**src/rtl/regfile_arb_pkg.sv**
```systemverilog
// regfile_arb_pkg
//   Shared definitions for the register-file arbiter slice: register-file
//   geometry, the arbitration state encoding and the decoded command record
//   that the issue stage muxes out of the winning requester's slices.
`timescale 1ns/1ps
package regfile_arb_pkg;

  localparam int REG_ADDR_W = 5;
  localparam int REG_DATA_W = 32;

  typedef enum logic {
    OPEN   = 1'b0,
    LOCKED = 1'b1
  } arb_state_t;

  typedef struct packed {
    logic                  rd;
    logic                  wr;
    logic [REG_ADDR_W-1:0] waddr;
    logic [REG_DATA_W-1:0] wdata;
    logic [REG_ADDR_W-1:0] raddr_a;
    logic [REG_ADDR_W-1:0] raddr_b;
  } rf_cmd_t;

  // Width of a requester index; a single requester still needs one bit.
  function automatic int req_w(input int n);
    return (n > 1) ? $clog2(n) : 1;
  endfunction

endpackage

```
**src/rtl/regfile_arbiter_if.sv**
```systemverilog
// regfile_arbiter_if
//   Requester-side bundle of the register-file arbiter.
//   master : requesters (drive commands, receive ready and read responses)
//   slave  : the arbiter
//   req_valid/req_ready  per-requester command handshake
//   req_rd/req_wr        command performs a two-register read and/or a write
//   req_waddr/req_wdata  write index/data, slice i belongs to requester i
//   req_raddr_a/_b       read indices, slice i belongs to requester i
//   req_lock             keep the grant after this command (lock build only)
//   rsp_valid/rsp_id     one-cycle read response pulse and its owner
//   rsp_data_a/_b        read data
`timescale 1ns/1ps
interface regfile_arbiter_if #(
  parameter int N_REQ = 2
);
  import regfile_arb_pkg::*;

  localparam int REQ_W = req_w(N_REQ);

  logic [N_REQ-1:0]            req_valid;
  logic [N_REQ-1:0]            req_ready;
  logic [N_REQ-1:0]            req_rd;
  logic [N_REQ-1:0]            req_wr;
  logic [REG_ADDR_W*N_REQ-1:0] req_waddr;
  logic [REG_DATA_W*N_REQ-1:0] req_wdata;
  logic [REG_ADDR_W*N_REQ-1:0] req_raddr_a;
  logic [REG_ADDR_W*N_REQ-1:0] req_raddr_b;
  logic [N_REQ-1:0]            req_lock;
  logic                        rsp_valid;
  logic [REQ_W-1:0]            rsp_id;
  logic [REG_DATA_W-1:0]       rsp_data_a;
  logic [REG_DATA_W-1:0]       rsp_data_b;

  modport master (
    output req_valid, req_rd, req_wr, req_waddr, req_wdata,
           req_raddr_a, req_raddr_b, req_lock,
    input  req_ready, rsp_valid, rsp_id, rsp_data_a, rsp_data_b
  );

  modport slave (
    input  req_valid, req_rd, req_wr, req_waddr, req_wdata,
           req_raddr_a, req_raddr_b, req_lock,
    output req_ready, rsp_valid, rsp_id, rsp_data_a, rsp_data_b
  );

endinterface

```
**src/rtl/regfile_arbiter_rr_picker.sv**
```systemverilog
// rr_picker
//   Round-robin priority picker. The first set bit of valid, searching from
//   rr_ptr upward and wrapping modulo N_REQ, wins.
//   valid   in   request vector
//   rr_ptr  in   highest-priority index this cycle
//   grant   out  one-hot winner (zero when nothing is valid)
//   idx     out  binary winner index (zero when nothing is valid)
//   any     out  at least one request is valid
`timescale 1ns/1ps
module rr_picker #(
  parameter int N_REQ = 2,
  parameter int REQ_W = 1
) (
  input  logic [N_REQ-1:0] valid,
  input  logic [REQ_W-1:0] rr_ptr,
  output logic [N_REQ-1:0] grant,
  output logic [REQ_W-1:0] idx,
  output logic             any
);

  always_comb begin
    idx = '0;
    // Walk distances from the farthest to the nearest so the requester
    // closest to rr_ptr overwrites any earlier candidate.
    for (int k = N_REQ - 1; k >= 0; k--) begin
      for (int m = 0; m < N_REQ; m++) begin
        if (valid[m] && (m == ((int'(rr_ptr) + k) % N_REQ))) begin
          idx = REQ_W'(m);
        end
      end
    end
    any   = |valid;
    grant = any ? (N_REQ'(1) << idx) : '0;
  end

endmodule

```
**src/rtl/regfile_arbiter.sv**
```systemverilog
// regfile_arbiter
//   Shares one 32x32 register file (1 write, 2 read ports, synchronous) among
//   N_REQ requesters. One command is granted per cycle with round-robin
//   fairness; the grant and the register-file strobes/selects are
//   combinational from the requests, and read data is returned one cycle
//   after the accept edge, tagged with the owning requester.
//   clk, rst            rising-edge clock, asynchronous active-high reset
//   bus (slave)         requester command handshake and read responses
//   rf_en/rf_read/rf_write, rf_sel_w/_r1/_r2, rf_wdata   register-file controls
//   rf_out_a/rf_out_b   register-file read outputs
//   Build option: define REGFILE_ARB_LOCK_EN to let a requester hold the
//   grant across several commands (atomic read-modify-write). Without it
//   req_lock is ignored and arbitration is pure round-robin.
`timescale 1ns/1ps
module regfile_arbiter
  import regfile_arb_pkg::*;
#(
  parameter int N_REQ = 2,
  parameter int REQ_W = req_w(N_REQ)
) (
  input  logic                  clk,
  input  logic                  rst,
  regfile_arbiter_if.slave      bus,
  output logic                  rf_en,
  output logic                  rf_read,
  output logic                  rf_write,
  output logic [REG_ADDR_W-1:0] rf_sel_w,
  output logic [REG_ADDR_W-1:0] rf_sel_r1,
  output logic [REG_ADDR_W-1:0] rf_sel_r2,
  output logic [REG_DATA_W-1:0] rf_wdata,
  input  logic [REG_DATA_W-1:0] rf_out_a,
  input  logic [REG_DATA_W-1:0] rf_out_b
);

  logic [REQ_W-1:0] rr_ptr;
  logic [N_REQ-1:0] mask_p0;
  logic [N_REQ-1:0] vld_p0;
  logic [N_REQ-1:0] grant_p0;
  logic [REQ_W-1:0] idx_p0;
  logic             any_p0;
  logic             ptr_frozen;
  rf_cmd_t          cmd_p0;
  logic             rd_pending;
  logic [REQ_W-1:0] rsp_id_p1;

  function automatic logic [REQ_W-1:0] next_ptr(input logic [REQ_W-1:0] cur);
    return (cur == REQ_W'(N_REQ - 1)) ? '0 : cur + 1'b1;
  endfunction

`ifdef REGFILE_ARB_LOCK_EN
  arb_state_t       state_q, state_d;
  logic [REQ_W-1:0] owner_q, owner_d;

  always_ff @(posedge clk or posedge rst) begin
    if (rst) begin
      state_q <= OPEN;
      owner_q <= '0;
    end else begin
      state_q <= state_d;
      owner_q <= owner_d;
    end
  end

  always_comb begin
    state_d = state_q;
    owner_d = owner_q;
    if (any_p0) begin
      case (state_q)
        OPEN: begin
          if (bus.req_lock[idx_p0]) begin
            state_d = LOCKED;
            owner_d = idx_p0;
          end
        end
        LOCKED: begin
          // Only the owner can be granted here, so this is its unlock.
          if (!bus.req_lock[idx_p0]) begin
            state_d = OPEN;
          end
        end
        default: state_d = OPEN;
      endcase
    end
  end

  assign mask_p0    = (state_q == LOCKED) ? (N_REQ'(1) << owner_q) : '1;
  assign ptr_frozen = (state_q == LOCKED);
`else
  logic unused_lock;
  assign unused_lock = ^bus.req_lock;
  assign mask_p0     = '1;
  assign ptr_frozen  = 1'b0;
`endif

  // ---- p0: issue stage (combinational grant and register-file drive) ----
  // Grants are suppressed while reset is held so every output reads zero.
  assign vld_p0 = rst ? '0 : (bus.req_valid & mask_p0);

  rr_picker #(
    .N_REQ (N_REQ),
    .REQ_W (REQ_W)
  ) u_picker (
    .valid  (vld_p0),
    .rr_ptr (rr_ptr),
    .grant  (grant_p0),
    .idx    (idx_p0),
    .any    (any_p0)
  );

  always_comb begin
    cmd_p0.rd      = bus.req_rd[idx_p0];
    cmd_p0.wr      = bus.req_wr[idx_p0];
    cmd_p0.waddr   = bus.req_waddr[int'(idx_p0)*REG_ADDR_W +: REG_ADDR_W];
    cmd_p0.wdata   = bus.req_wdata[int'(idx_p0)*REG_DATA_W +: REG_DATA_W];
    cmd_p0.raddr_a = bus.req_raddr_a[int'(idx_p0)*REG_ADDR_W +: REG_ADDR_W];
    cmd_p0.raddr_b = bus.req_raddr_b[int'(idx_p0)*REG_ADDR_W +: REG_ADDR_W];
  end

  // A granted command with neither rd nor wr is consumed without touching
  // the register file.
  always_comb begin
    rf_en     = 1'b0;
    rf_read   = 1'b0;
    rf_write  = 1'b0;
    rf_sel_w  = '0;
    rf_sel_r1 = '0;
    rf_sel_r2 = '0;
    rf_wdata  = '0;
    if (any_p0 && (cmd_p0.rd || cmd_p0.wr)) begin
      rf_en     = 1'b1;
      rf_read   = cmd_p0.rd;
      rf_write  = cmd_p0.wr;
      rf_sel_w  = cmd_p0.waddr;
      rf_sel_r1 = cmd_p0.raddr_a;
      rf_sel_r2 = cmd_p0.raddr_b;
      rf_wdata  = cmd_p0.wdata;
    end
  end

  assign bus.req_ready = grant_p0;

  // ---- p1: response stage (data arrives from the register file) ----
  always_ff @(posedge clk or posedge rst) begin
    if (rst) begin
      rr_ptr     <= '0;
      rd_pending <= 1'b0;
      rsp_id_p1  <= '0;
    end else begin
      rd_pending <= any_p0 && cmd_p0.rd;
      if (any_p0 && cmd_p0.rd) begin
        rsp_id_p1 <= idx_p0;
      end
      if (any_p0 && !ptr_frozen) begin
        rr_ptr <= next_ptr(idx_p0);
      end
    end
  end

  assign bus.rsp_valid  = rd_pending;
  assign bus.rsp_id     = rsp_id_p1;
  assign bus.rsp_data_a = rd_pending ? rf_out_a : '0;
  assign bus.rsp_data_b = rd_pending ? rf_out_b : '0;

endmodule
```
**src/flat_wrapper.sv**
```systemverilog
// flat-port wrapper written by rule: the top's interface ports become plain ports
module regfile_arbiter_flat import regfile_arb_pkg::*;
#(
  parameter int N_REQ = 2,
  parameter int REQ_W = req_w(N_REQ)
)
  (clk, rst, rf_en, rf_read, rf_write, rf_sel_w, rf_sel_r1, rf_sel_r2, rf_wdata, rf_out_a, rf_out_b, bus_req_valid, bus_req_rd, bus_req_wr, bus_req_waddr, bus_req_wdata, bus_req_raddr_a, bus_req_raddr_b, bus_req_lock, bus_req_ready, bus_rsp_valid, bus_rsp_id, bus_rsp_data_a, bus_rsp_data_b);
  regfile_arbiter_if #(.N_REQ(N_REQ)) bus_i ();
  input  logic clk;
  input  logic rst;
  output logic rf_en;
  output logic rf_read;
  output logic rf_write;
  output logic [REG_ADDR_W-1:0] rf_sel_w;
  output logic [REG_ADDR_W-1:0] rf_sel_r1;
  output logic [REG_ADDR_W-1:0] rf_sel_r2;
  output logic [REG_DATA_W-1:0] rf_wdata;
  input  logic [REG_DATA_W-1:0] rf_out_a;
  input  logic [REG_DATA_W-1:0] rf_out_b;
  input wire logic [$bits(bus_i.req_valid)-1:0] bus_req_valid;
  input wire logic [$bits(bus_i.req_rd)-1:0] bus_req_rd;
  input wire logic [$bits(bus_i.req_wr)-1:0] bus_req_wr;
  input wire logic [$bits(bus_i.req_waddr)-1:0] bus_req_waddr;
  input wire logic [$bits(bus_i.req_wdata)-1:0] bus_req_wdata;
  input wire logic [$bits(bus_i.req_raddr_a)-1:0] bus_req_raddr_a;
  input wire logic [$bits(bus_i.req_raddr_b)-1:0] bus_req_raddr_b;
  input wire logic [$bits(bus_i.req_lock)-1:0] bus_req_lock;
  output wire logic [$bits(bus_i.req_ready)-1:0] bus_req_ready;
  output wire logic [$bits(bus_i.rsp_valid)-1:0] bus_rsp_valid;
  output wire logic [$bits(bus_i.rsp_id)-1:0] bus_rsp_id;
  output wire logic [$bits(bus_i.rsp_data_a)-1:0] bus_rsp_data_a;
  output wire logic [$bits(bus_i.rsp_data_b)-1:0] bus_rsp_data_b;
  assign bus_i.req_valid = bus_req_valid;
  assign bus_i.req_rd = bus_req_rd;
  assign bus_i.req_wr = bus_req_wr;
  assign bus_i.req_waddr = bus_req_waddr;
  assign bus_i.req_wdata = bus_req_wdata;
  assign bus_i.req_raddr_a = bus_req_raddr_a;
  assign bus_i.req_raddr_b = bus_req_raddr_b;
  assign bus_i.req_lock = bus_req_lock;
  assign bus_req_ready = bus_i.req_ready;
  assign bus_rsp_valid = bus_i.rsp_valid;
  assign bus_rsp_id = bus_i.rsp_id;
  assign bus_rsp_data_a = bus_i.rsp_data_a;
  assign bus_rsp_data_b = bus_i.rsp_data_b;
  regfile_arbiter #(.N_REQ(N_REQ), .REQ_W(REQ_W)) u_core (.clk(clk), .rst(rst), .bus(bus_i), .rf_en(rf_en), .rf_read(rf_read), .rf_write(rf_write), .rf_sel_w(rf_sel_w), .rf_sel_r1(rf_sel_r1), .rf_sel_r2(rf_sel_r2), .rf_wdata(rf_wdata), .rf_out_a(rf_out_a), .rf_out_b(rf_out_b));
endmodule
```
**config.mk**
```make
export PLATFORM = asap7
export DESIGN_NAME = regfile_arbiter_flat
export DESIGN_NICKNAME = d
export VERILOG_FILES = /design/src/rtl/regfile_arb_pkg.sv /design/src/rtl/regfile_arbiter_if.sv /design/src/rtl/regfile_arbiter_rr_picker.sv /design/src/rtl/regfile_arbiter.sv /design/src/flat_wrapper.sv
export SDC_FILE = /design/constraint.sdc
export NUM_CORES = 1
export LEC_CHECK = 0
export BUFFER_PORTS_ARGS = -buffer_cell BUFx2_ASAP7_75t_R
export CORE_MARGIN = 1
export CORE_UTILIZATION = 33
export CORNER = BC
export CTS_CLUSTER_DIAMETER = 10
export CTS_CLUSTER_SIZE = 40
export DETAILED_ROUTE_END_ITERATION = 10
export PLACE_DENSITY = 0.83
export SYNTH_ARGS = -nofsm -noshare
export SYNTH_HDL_FRONTEND = slang
export SYNTH_SLANG_ARGS = --single-unit
```
**constraint.sdc**
```tcl
# times in ps, capacitances in fF
create_clock -name clk -period 275 [get_ports clk]
set_clock_uncertainty 20 [all_clocks]
set_input_delay 55 -clock clk [delete_from_list [all_inputs] [get_ports clk]]
set_output_delay 55 -clock clk [all_outputs]
set_load 5 [all_outputs]
```
* After elaboration in Yosys (flattened, before gate mapping)
Index checks and enable logic that the tools add are counted. W data, S select, Z words.
Word-level totals: register bits 3, input port bits 168
Cells by class: add/subtract/negate cells 2, multiply operators 1, $lt $le $gt $ge 1, equality and inequality tests 1, shift-type cells 5, muxes and demuxes 19, bitwise gates (word level) 1, reduce and logical (&&, ||, !) cells 8
Operators with widths (number):
- $mux W32 | 3
- $shiftx A10 B32 Y5 | 3
- $shiftx A64 B7 Y32 | 1
- $logic_not A32 Y1 | 1
- $mux W5 | 3
- $mux W1 | 11
- $logic_and A1 B1 Y1 | 5
- $mul A1 B3 Y4 const B | 1
- $mux W2 | 2
- $add A1 B1 Y1 const B | 2
- $eq A2 B2 Y1 const A | 1
- $lt A1 B2 Y1 const B | 1
- $reduce_or A2 Y1 | 1
- $shl A1 B1 Y2 const A | 1
- $and A1 B1 Y1 const A | 1
- $logic_or A1 B1 Y1 | 1

* Depth between registers and ports, before layout
Gate-level depths: netlist (run 1).
depth after elaboration 12, mapped depth 6

* Cells and area by module
Synthesis (run 1) repeated with hierarchy kept, for this count alone.
Second synthesis, totals: cell total of the unflattened synthesis 258, area total of the unflattened synthesis 24.669 sq um
Modules (own cells, without submodules):
- regfile_arbiter | times used 1, cells each 253, area an instance 24.203 sq um, seq. area each 1.137 sq um
- rr_picker | times used 1, cells each 5, area an instance 0.467 sq um, seq. area each 0.000 sq um

* Worst setup path after synthesis (run 1)
No wires, ideal clock.
kind input -> output, from input port bus_req_valid[1], to output port rf_wdata[22], data arrival time 171.7 ps, data required time 200.0 ps, path slack 28.3 ps, stages on the path 6, cells stage by stage BUFx3 -> AND4x1 -> AO21x1 -> BUFx3 -> BUFx6f -> OA21x2
Between the ends: word-level cells in the longest chain between the ends 10, elaborated cells on any way between the ends 15
RTL lines:
- start, declared | line flat_wrapper.sv:20 | input wire logic [$bits(bus_i.req_valid)-1:0] bus_req_valid;
- $mux W2 * | line regfile_arbiter.sv:97 | assign vld_p0 = rst ? '0 : (bus.req_valid & mask_p0);
- branches (longest 8 deep; another with $shiftx A64 B7 Y32)
- $mux W32 * | line regfile_arbiter.sv:129 | if (any_p0 && (cmd_p0.rd || cmd_p0.wr)) begin
- end, declared | line flat_wrapper.sv:17 | output logic [REG_DATA_W-1:0] rf_wdata;
Mark *: on every way between the ends. The select of a mux whose other input is x is not followed.

* Final worst setup path (run 1)
from register u_core.rr_ptr, to output port rf_wdata[4]
Between the ends: word-level cells in the longest chain between the ends 12, elaborated cells on any way between the ends 18
RTL lines:
- start, declared | line regfile_arbiter.sv:35 | logic [REQ_W-1:0] rr_ptr;
- start signal, assigned | line regfile_arbiter.sv:154 | rr_ptr <= next_ptr(idx_p0);
- $add A1 B1 Y1
- $and A1 B1 Y1 (no line)
- $eq A2 B2 Y1 | line regfile_arbiter_rr_picker.sv:27 | if (valid[m] && (m == ((int'(rr_ptr) + k) % N_REQ))) begin
- $logic_and A1 B1 Y1 | line regfile_arbiter_rr_picker.sv:27
- $mux W1 (2 in a row) | line regfile_arbiter_rr_picker.sv:27
- $mux W1 * | line regfile_arbiter_rr_picker.sv:27
- branches (longest 4 deep; another with $shiftx A64 B7 Y32)
- $mux W32 * | line regfile_arbiter.sv:129
Marks and branches as above.

==> flow_summary.toml, run 1 <==
[cts]
path_clk_slew_ps = 8
htree_num_levels = 1
library_cell_used_as_clock_root_buffer = "BUFx2_ASAP7_75t_R"
clock_tree.buffer_depth = 2
ctsHoldBuffers = 0
cts_tree = "done"
tritoncts.num_buffers = 3
clkSinkCount = 3
insertion_delay_ps = 25

[global_routing]
first_global_vias = 3787
grt_max_degree = 66
globalRouteOverflowTotal = 0
grt.total_usage = 0.127
grt_first_pass_wirelength_um = 1860

[power_and_ir_drop]
p_int_uw = 238
switching_share = 0.455
seqPwrFrac = 0.045
switchingPower_uw = 199
max-vdd-ir-drop_mv = 1.87
combinational_group_share_of_total_power = 0.890
power_leakage_uw = 0.0385
power.density_nw_per_um2 = 8410
power.share.clock = 0.065

[synth]
synth_compound_area_frac = 0.372
synthXorXnorAreaFrac = 0
netlist-cell-type-count = 21
synth-main-ff-cell = "DFFASRHQNx1_ASAP7_75t_R"
largest_family_of_logic_cells_by_synthesized_area = "simple AND/OR/NAND/NOR gates"
synthesis.yosys.warnings = 1
post_synth_and_or_nand_nor_area_fraction = 0.447
synth_cells = 268
number_of_storage_elements_in_the_synthesis_netlist = 3
syn_area_um2 = 25.4
yosysSeqAreaShare = 0.0447
async_reset_ff_frac = 1.00
synth.avg_cell_area_um2 = 0.0949
synth_fa_ha_area_frac = 0

[place]
buffer_ports.inserted = 283
dp_hpwl_um = 1090
dpl-instance-area_um2 = 47.0
gp_routability_congestion = 0.567

[critical_path]
r2r_cells = 6
worst_r2r_startpoint = "u_core.rr_ptr$_DFFE_PP0P_"
cp_max_fo = 15
cp.required_ps = 200
worstReg2RegEnd = "u_core.bus.rsp_id$_DFFE_PP0P_"
arrival_time_of_the_worst_setup_path_ps = 211
cp-end-kind = "output port"
worstSetupStartpointType = "flip-flop"
critical_path_type = "flip-flop to output port"
timing.reg2reg.setup_slack_ps = 83

[status]
result_of_the_run = "finished, violations left"
violations_in_the_final_reports = "negative setup slack"

[routing]
route.vias.total = 3914
route.m4.wl_um = 222
drt_pre_antenna_iters = 4
drc_errors = 0
drt_iter0_drc = 103
detail_route.wirelength.m2_um = 389
ant_nets = 0
wire_per_inst_um = 2.21
m3_wirelength_um = 584
detail_route.wirelength_um = 1340
vias_per_cell = 6.45

[layout]
finish.instance_area_um2 = 51.9
mostFrequentLayoutCells = "BUFx2_ASAP7_75t_R, AND2x2_ASAP7_75t_R, BUFx6f_ASAP7_75t_R, AO21x1_ASAP7_75t_R, AND4x1_ASAP7_75t_R"
fraction_of_layout_cells_with_a_size_suffix_above_1 = 0.796
fraction_of_the_core_area_covered_by_cells_at_the_end_of_the_flow = 0.687
layout_commonest_cell = "BUFx2_ASAP7_75t_R"
layout.nets = 712
syn_to_final_growth_pct = 104
antenna-diode-count = 0

[timing]
rsz0062_at_grt = "yes"
max-slew-margin-rel = 0.778
setup_slack_ps = -11.1
maximum_operating_frequency_mhz = 3500
timing.final.max_slew_violations = 0
worst-slew-pin-transition_ps = 71.1
final-setup-viol-count = 48
period_needed_ps = 286
setup_total_negative_slack_ps = -318
hold_violations = 0
fin_crit_sh = 1.04
timing.hold.ws_ps = 20.3

[floorplanning]
placement_rows = 32
io-pin-count = 286
die_h_um = 10.8
core-area_um2 = 75.6
die_area_um2 = 116
dieWidth_um = 10.8
floorplan.initialDensity = 0.337

[hold_path]
timing.hold.worst.class = "flip-flop to flip-flop"
holdPathEnd = "u_core.bus.rsp_id$_DFFE_PP0P_"
worst_min_delay_path_startpoint = "u_core.bus.rsp_id$_DFFE_PP0P_"
min_path_cells = 1

[flow_run]
cap_violations = 0
==> routing by layer <==
metal / track usage / part of all wire / vias to the layer above
M6: 0 / 0 / 0
M1: - / - / 1503
M5: 0.0730 / 0.11 / 0
M7: 0 / 0 / -
M3: 0.249 / 0.44 / 416
M2: 0.236 / 0.29 / 1826
M4: 0.0656 / 0.17 / 169
==> per-stage QoR <==
stage | total power [uW] | setup slack (ps) | instances
3_5_place_dp | 354 | -1.99 | 596
5_1_grt | 449 | -17.1 | 607
2_1_floorplan | 241 | 28.3 | 270
3_3_place_gp | 351 | 1.47 | 596
4_1_cts | 414 | -7.95 | 606
6_report | 437 | -11.1 | 607
==> registers in the layout, indices dropped and copies added, names as in the netlist <==
signal                flops
u_core.bus.rsp_id         1
u_core.rr_ptr             1
u_core.bus.rsp_valid      1
==> synthesized netlist by cell type (all sizes together) (2+ instances only) <==
cell / n / area [um2]
INV: 7 / 0.350
DFFASRHQN: 3 / 1.14
OA21: 47 / 4.80
AO21: 49 / 4.29
NAND2: 2 / 0.233
BUF: 39 / 3.08
AND4: 48 / 4.90
AND2: 66 / 5.77
==> power groups by stage <==
stage | combinational [uW] | sequential, uW | clock, uW
after detailed placement | 334 | 19.6 | 0
final | 389 | 19.6 | 28.3
after CTS | 366 | 19.4 | 28.2
after floorplan | 222 | 19.3 | 0
after global placement | 331 | 19.6 | 0
after global routing | 400 | 19.7 | 29.6
==> critical path, stage by stage, from the launching register on <==
cell	delay (ps)
DFFASRHQNx1_ASAP7_75t_R	50
NAND2x2_ASAP7_75t_R	13
NAND3x2_ASAP7_75t_R	17
INVx3_ASAP7_75t_R	6
AO32x2_ASAP7_75t_R	36
BUFx6f_ASAP7_75t_R	21
OA21x2_ASAP7_75t_R	21
BUFx6f_ASAP7_75t_R	14
==> logic make-up (layout without fill, tap and decap cells) <==
family,count (synthesis),in the layout
AND/OR/NAND/NOR,119,119
other,1,3
flip-flops,3,3
AO/OA/AOI/OAI,99,99
buffers and inverters,46,319
==> cell type report <==
type,count,area (um2)
inverters,7,0.350
tie cells,3,0.131
clock buffers,4,0.292
well taps,64,1.87
fillers,426,23.7
flip-flops and latches,3,1.14
repair buffers,308,27.3
multi-input cells,218,20.9
==> how the worst max path moves through the flow <==
stage / start / to / slack, ps / cells past startpoint
6_report: u_core.rr_ptr$_DFFE_PP0P_ / rf_wdata[4] / -11 / 7
5_1_grt: u_core.rr_ptr$_DFFE_PP0P_ / rf_wdata[4] / -17 / 7
4_1_cts: u_core.rr_ptr$_DFFE_PP0P_ / rf_wdata[27] / -8 / 7
3_5_place_dp: bus_req_valid[0] / rf_wdata[10] / -2 / 8
3_3_place_gp: bus_req_valid[0] / rf_wdata[22] / 1 / 8
2_1_floorplan: bus_req_valid[1] / rf_wdata[22] / 28 / 6
==> what timing repair did <==
action,in CTS,in global routing
pin swaps,0,2
gates cloned,4,1
resized for setup,92,68
setup buffers,2,0
endpoints found under the setup margin,48,49
(Power assumes the default switching activity.)
==> inputs of run 2 (changes only) <==
MAX_ROUTING_LAYER = M5   (was not set)
REMOVE_ABC_BUFFERS = 1   (was not set)
==> run 2 against run 1 <==
  * The run still ends with negative setup slack unresolved
  * Clock power is 1% lower
  * Critical path depth decreased by 1
  * Cell count shrank 1.6%
==> flow_summary.toml, run 2 (synthesis results as in run 1) <==
[status]
result_of_the_run = "finished, violations left"
violations_in_the_final_reports = "negative setup slack"

[global_routing]
grt_first_pass_wirelength_um = 1930
first_global_vias = 3845
grt.total_usage = 0.176
grt_max_degree = 66
globalRouteOverflowTotal = 0

[routing]
maxUsedRoutingLayer = "M5"
detail_route.wirelength_um = 1380
detail_route.wirelength.m2_um = 371
drt_pre_antenna_iters = 4
route.m4.wl_um = 242
drc_errors = 0
ant_nets = 0
vias_per_cell = 6.47
route.vias.total = 3861
wire_per_inst_um = 2.31
drt_iter0_drc = 116
m3_wirelength_um = 575

[layout]
fraction_of_layout_cells_with_a_size_suffix_above_1 = 0.788
antenna-diode-count = 0
mostFrequentLayoutCells = "BUFx2_ASAP7_75t_R, AND2x2_ASAP7_75t_R, AO21x1_ASAP7_75t_R, AND4x1_ASAP7_75t_R, OA21x2_ASAP7_75t_R"
layout.nets = 702
layout_commonest_cell = "BUFx2_ASAP7_75t_R"
layout.cells.non_filler = 597
fraction_of_the_core_area_covered_by_cells_at_the_end_of_the_flow = 0.649
syn_to_final_growth_pct = 92.7

[place]
dp_hpwl_um = 1130
gp_routability_congestion = 0.649
cells_after_dpl = 591
buffer_ports.inserted = 283

[cts]
tritoncts.num_buffers = 3
clock_tree.buffer_depth = 2
htree_num_levels = 1
path_clk_slew_ps = 7
cts_tree = "done"
insertion_delay_ps = 25
clkSinkCount = 3
library_cell_used_as_clock_root_buffer = "BUFx2_ASAP7_75t_R"

[timing]
rsz0062_at_grt = "yes"
timing.final.max_slew_violations = 0
maximum_operating_frequency_mhz = 3480
period_needed_ps = 288
setup_slack_ps = -12.7
final-setup-viol-count = 48
worst-slew-pin-transition_ps = 83.0
max-slew-margin-rel = 0.741
timing.hold.ws_ps = 20.4
fin_crit_sh = 1.05
hold_violations = 0

[power_and_ir_drop]
power_leakage_uw = 0.0347
max-vdd-ir-drop_mv = 1.94
power.density_nw_per_um2 = 8320
p_total_uw = 408

[floorplanning]
core-area_um2 = 75.6
floorplan.initialDensity = 0.337
dieWidth_um = 10.8
die_h_um = 10.8
die_area_um2 = 116
placement_rows = 32
io-pin-count = 286

[critical_path]
worst_r2r_startpoint = "u_core.rr_ptr$_DFFE_PP0P_"
worstReg2RegEnd = "u_core.bus.rsp_id$_DFFE_PP0P_"
critical_path_type = "flip-flop to output port"
timing.reg2reg.setup_slack_ps = 87
cp_max_fo = 48
arrival_time_of_the_worst_setup_path_ps = 213
cp.required_ps = 200
r2r_cells = 6
worstSetupStartpointType = "flip-flop"
cp-end-kind = "output port"
critPathLaunch = "u_core.rr_ptr$_DFFE_PP0P_"

[hold_path]
timing.hold.worst.class = "flip-flop to flip-flop"
holdPathEnd = "u_core.bus.rsp_id$_DFFE_PP0P_"
min_path_cells = 1
worst_min_delay_path_startpoint = "u_core.bus.rsp_id$_DFFE_PP0P_"

[flow_run]
cap_violations = 0
-- run 2: cell types whose count changed in the layout (fill, tap and decap cells not counted), sizes merged --
cell	previous run	this run
BUF	312	302
-- run 2: worst max path at each step --
| stage | endpoint | slack [ps] | cells past startpoint |
|---|---|---|---|
| 2_1_floorplan | rf_sel_r1[0] | -158 | 5 |
| 3_3_place_gp | rf_wdata[28] | 0.8 | 8 |
| 3_5_place_dp | rf_wdata[14] | 0.7 | 8 |
| 4_1_cts | rf_wdata[29] | -9 | 7 |
| 5_1_grt | rf_wdata[1] | -16 | 7 |
| 6_report | rf_wdata[13] | -13 | 6 |
-- run 2: worst max-delay path, stage by stage (launching register included) --
cell and delay, ps:
DFFASRHQNx1_ASAP7_75t_R 50, NAND2x2_ASAP7_75t_R 22, NAND3x2_ASAP7_75t_R 12, BUFx6f_ASAP7_75t_R 22, AO21x1_ASAP7_75t_R 29, OA21x2_ASAP7_75t_R 13, BUFx3_ASAP7_75t_R 16
-- run 2: cell type report --
| class | instances | area (um2) |
|---|---|---|
| Clock buffer | 4 | 0.292 |
| Fill cell | 428 | 26.6 |
| Inverter | 7 | 0.350 |
| Multi-Input combinational cell | 218 | 20.8 |
| Sequential cell | 3 | 1.14 |
| Tap cell | 64 | 1.87 |
| Tie cell | 3 | 0.131 |
| Timing Repair Buffer | 298 | 24.4 |
-- run 2: metrics by stage --
stage	TNS (ps)	setup WS, ps	area (um2)
after floorplan	-7931	-158	22.5
after global placement	0	0.822	46.6
after detailed placement	0	0.712	46.6
after CTS	-249	-9.15	48.7
after global routing	-599	-16.4	49.0
final	-428	-12.7	49.0
-- run 2: report_power, final --
| part | internal, uW | switching (uW) | total, uW |
|---|---|---|---|
| registers | 16.7 | 2.78 | 19.5 |
| clock network | 19.0 | 8.94 | 27.9 |
| logic | 179 | 181 | 361 |
| total | 215 | 193 | 408 |
-- run 2: what timing repair did --
item,CTS,global route
setup buffers,2,0
pin swaps,0,3
setup endpoints to repair,48,49
hold buffers,0,0
gates resized for setup,66,14
-- run 2: layer usage --
layer | vias up | global-route usage
M4 | 131 | 0.0802
M2 | 1862 | 0.229
M6 | 0 | -
M1 | 1482 | -
M7 | - | -
M3 | 386 | 0.259
M5 | 0 | 0.103
==> inputs of run 3 (changes only) <==
ABC_AREA = 1   (was not set)
CORE_UTILIZATION = 35   (was 33)
PLACE_DENSITY = 0.81   (was 0.83)
==> run 3 against run 2 <==
  * Largest cell class is now multi-input gates
  * Synthesized cell count up 21%
  * Core utilization down 0.61 points
  * Die area up 12%
  * The flow now finishes without violations
  * Sequential share of layout area down 0.26 points
  * Synthesized area up 22%
  * Combinational power down 1%
  * Fmax up 4.6%
  * Sequential power down 11%
==> flow_summary.toml, run 3 <==
[timing]
worst-slew-pin-transition_ps = 59.4
setup_slack_ps = 0.0316
fin_crit_sh = 1.00
maximum_operating_frequency_mhz = 3640
max-slew-margin-rel = 0.814
final-setup-viol-count = 0
rsz0062_at_grt = "yes"
setup_total_negative_slack_ps = 0
hold_violations = 0
timing.final.max_slew_violations = 0
period_needed_ps = 275

[layout]
antenna-diode-count = 0
mostFrequentLayoutCells = "BUFx2_ASAP7_75t_R, AND2x2_ASAP7_75t_R, BUFx3_ASAP7_75t_R, AOI21x1_ASAP7_75t_R, NOR2x1_ASAP7_75t_R"
layout.nets = 774
layout_commonest_cell = "BUFx2_ASAP7_75t_R"
num-fill-cells = 463
fraction_of_layout_cells_with_a_size_suffix_above_1 = 0.717
syn_to_final_growth_pct = 77.8
finish.instance_area_um2 = 55.1

[hold_path]
holdPathEnd = "u_core.bus.rsp_id$_DFFE_PP0P_"
timing.hold.worst.class = "flip-flop to flip-flop"
min_path_cells = 1
worst_min_delay_path_startpoint = "u_core.bus.rsp_id$_DFFE_PP0P_"

[critical_path]
cp.required_ps = 200
worstSetupStartpointType = "flip-flop"
arrival_time_of_the_worst_setup_path_ps = 200
kind_of_cell_with_the_highest_combined_delay_on_the_critical_path = "buffers and inverters"
timing.reg2reg.setup_slack_ps = 90
worst_r2r_startpoint = "u_core.rr_ptr$_DFFE_PP0P_"
cp_cell_sequence = "NAND2x2 -> NAND2x2 -> NAND2x1 -> OAI21x1 -> BUFx6f -> BUFx12f -> AOI21x1 -> BUFx3"
cp-end-kind = "output port"
cp_slowest_stage_delay_ps = 48
worstReg2RegEnd = "u_core.bus.rsp_id$_DFFE_PP0P_"
critical_path_type = "flip-flop to output port"
cp_common_cell = "NAND2x2_ASAP7_75t_R"
crit_path_slowest_cell = "DFFASRHQNx1_ASAP7_75t_R"
r2r_cells = 5
cp_max_fo = 11
path_buf_inv = 3

[synth]
synthesis.yosys.warnings = 1
synth.avg_cell_area_um2 = 0.0954
synth_compound_area_frac = 0.363
synth-main-ff-cell = "DFFASRHQNx1_ASAP7_75t_R"
yosysSeqAreaShare = 0.0367
syn_area_um2 = 31.0
synth.most_common_cell = "AND2x2_ASAP7_75t_R"
synthXorXnorAreaFrac = 0
synth_cells = 325
synth_fa_ha_area_frac = 0
post_synth_main_area_contributors = "AOI21x1_ASAP7_75t_R, AND2x2_ASAP7_75t_R, OA21x2_ASAP7_75t_R"
synthDominantAreaCellType = "AOI21x1_ASAP7_75t_R"
number_of_storage_elements_in_the_synthesis_netlist = 3
netlist_top_cells_count = "AND2x2_ASAP7_75t_R, AOI21x1_ASAP7_75t_R, NOR2x1_ASAP7_75t_R"
post_synth_and_or_nand_nor_area_fraction = 0.480
synth.top_cell.area_share = 0.184
netlist-cell-type-count = 19
async_reset_ff_frac = 1.00
largest_family_of_logic_cells_by_synthesized_area = "simple AND/OR/NAND/NOR gates"

[global_routing]
first_global_vias = 4094
globalRouteOverflowTotal = 0
grt_max_degree = 66
grt_first_pass_wirelength_um = 2090
grt.total_usage = 0.163

[routing]
vias_per_cell = 6.14
detail_route.wirelength.m2_um = 422
drc_errors = 0
route.m4.wl_um = 222
drt_pre_antenna_iters = 2
m3_wirelength_um = 604
ant_nets = 0
wire_per_inst_um = 2.10
drt_iter0_drc = 49
detail_route.wirelength_um = 1410
route.vias.total = 4133

[floorplanning]
placement_rows = 34
io-pin-count = 286
die_h_um = 11.4
dieWidth_um = 11.4
floorplan.initialDensity = 0.361
core-area_um2 = 85.8
die_area_um2 = 130

[place]
dpl-instance-area_um2 = 53.5
place_ws_ps = 1.20
buffer_ports.inserted = 283
dp_hpwl_um = 1250
gp_routability_congestion = 0.647

[cts]
clkSinkCount = 3
path_clk_slew_ps = 8
htree_num_levels = 1
insertion_delay_ps = 26
cts_tree = "done"
ctsHoldBuffers = 0
library_cell_used_as_clock_root_buffer = "BUFx2_ASAP7_75t_R"
clock_tree.buffer_depth = 2
tritoncts.num_buffers = 3

[power_and_ir_drop]
power.density_nw_per_um2 = 7300
max-vdd-ir-drop_mv = 2.19
power_leakage_uw = 0.0369

[flow_run]
cap_violations = 0

[status]
result_of_the_run = "finished, final reports clean"
[run 3: cell count changes after synthesis, sizes merged, moves of 2 or more]
cell / previous run / this run
AND2: 66 / 64
AND3: 0 / 47
AND4: 48 / 0
AO21: 49 / 1
AOI21: 1 / 49
INV: 7 / 13
NAND2: 2 / 7
NOR2: 0 / 49
OAI21: 0 / 4
[run 3: layout make-up]
class / count / area (um2) / share of cell area
multi-input cells: 270 / 26.2 / 0.476
inverters: 13 / 0.612 / 0.0111
flip-flops and latches: 3 / 1.14 / 0.0206
repair buffers: 312 / 24.7 / 0.448
well taps: 68 / 1.98 / 0.0360
tie cells: 3 / 0.131 / 0.00238
clock buffers: 4 / 0.292 / 0.00529
[run 3: how the worst max path moves through the flow]
stage	from	end	slack (ps)	cells after the start
final	u_core.rr_ptr$_DFFE_PP0P_	rf_sel_r1[2]	0.03	8
after global routing	u_core.rr_ptr$_DFFE_PP0P_	rf_sel_r1[2]	-8	8
after CTS	u_core.rr_ptr$_DFFE_PP0P_	rf_en	0.8	8
after detailed placement	bus_req_valid[0]	rf_wdata[6]	1	8
after global placement	bus_req_valid[0]	rf_sel_w[1]	2	8
after floorplan	bus_req_valid[0]	rf_write	-194	6
[run 3: logic make-up after synthesis]
family,count (synthesis)
DFF,3
buffers and inverters,51
other,1
AOI/OAI and AO/OA,102
and+or+nand+nor,168
[run 3: repair_timing]
action,in CTS,in global routing
pin swaps,2,1
resized for setup,1,46
cloned,1,0
endpoints found under the hold margin,0,0
setup buffers,2,0
endpoints found under the setup margin,44,49
[run 3: worst reg2reg max path, stage delays in order, from the launching register on]
cell	delay [ps]
DFFASRHQNx1_ASAP7_75t_R	48
NAND2x2_ASAP7_75t_R	13
BUFx3_ASAP7_75t_R	29
NAND3x1_ASAP7_75t_R	35
AOI21x1_ASAP7_75t_R	14
OAI21x1_ASAP7_75t_R	11
[run 3: power by group]
part | switching, uW | internal [uW] | leakage (uW)
Combinational | 192 | 164 | 0.0364
Clock | 9.34 | 19.0 | 0.000174
Sequential | 1.93 | 15.5 | 0.000338
[run 3: stage by stage]
step | total power [uW] | instances | hold WS [ps] | util
after floorplan | 235 | 289 | 17.1 | -
after global placement | 357 | 666 | 18.3 | 0.624
after detailed placement | 360 | 666 | 18.9 | 0.624
after CTS | 392 | 673 | 19.6 | 0.632
after global routing | 416 | 673 | 20.7 | 0.643
final | 402 | 673 | 19.7 | 0.643
[run 3: per-layer routing]
metal	global-route usage	part of all wire
M7	-	0
M6	-	0
M5	0.0871	0.11
M4	0.0781	0.16
M3	0.230	0.43
M2	0.225	0.30
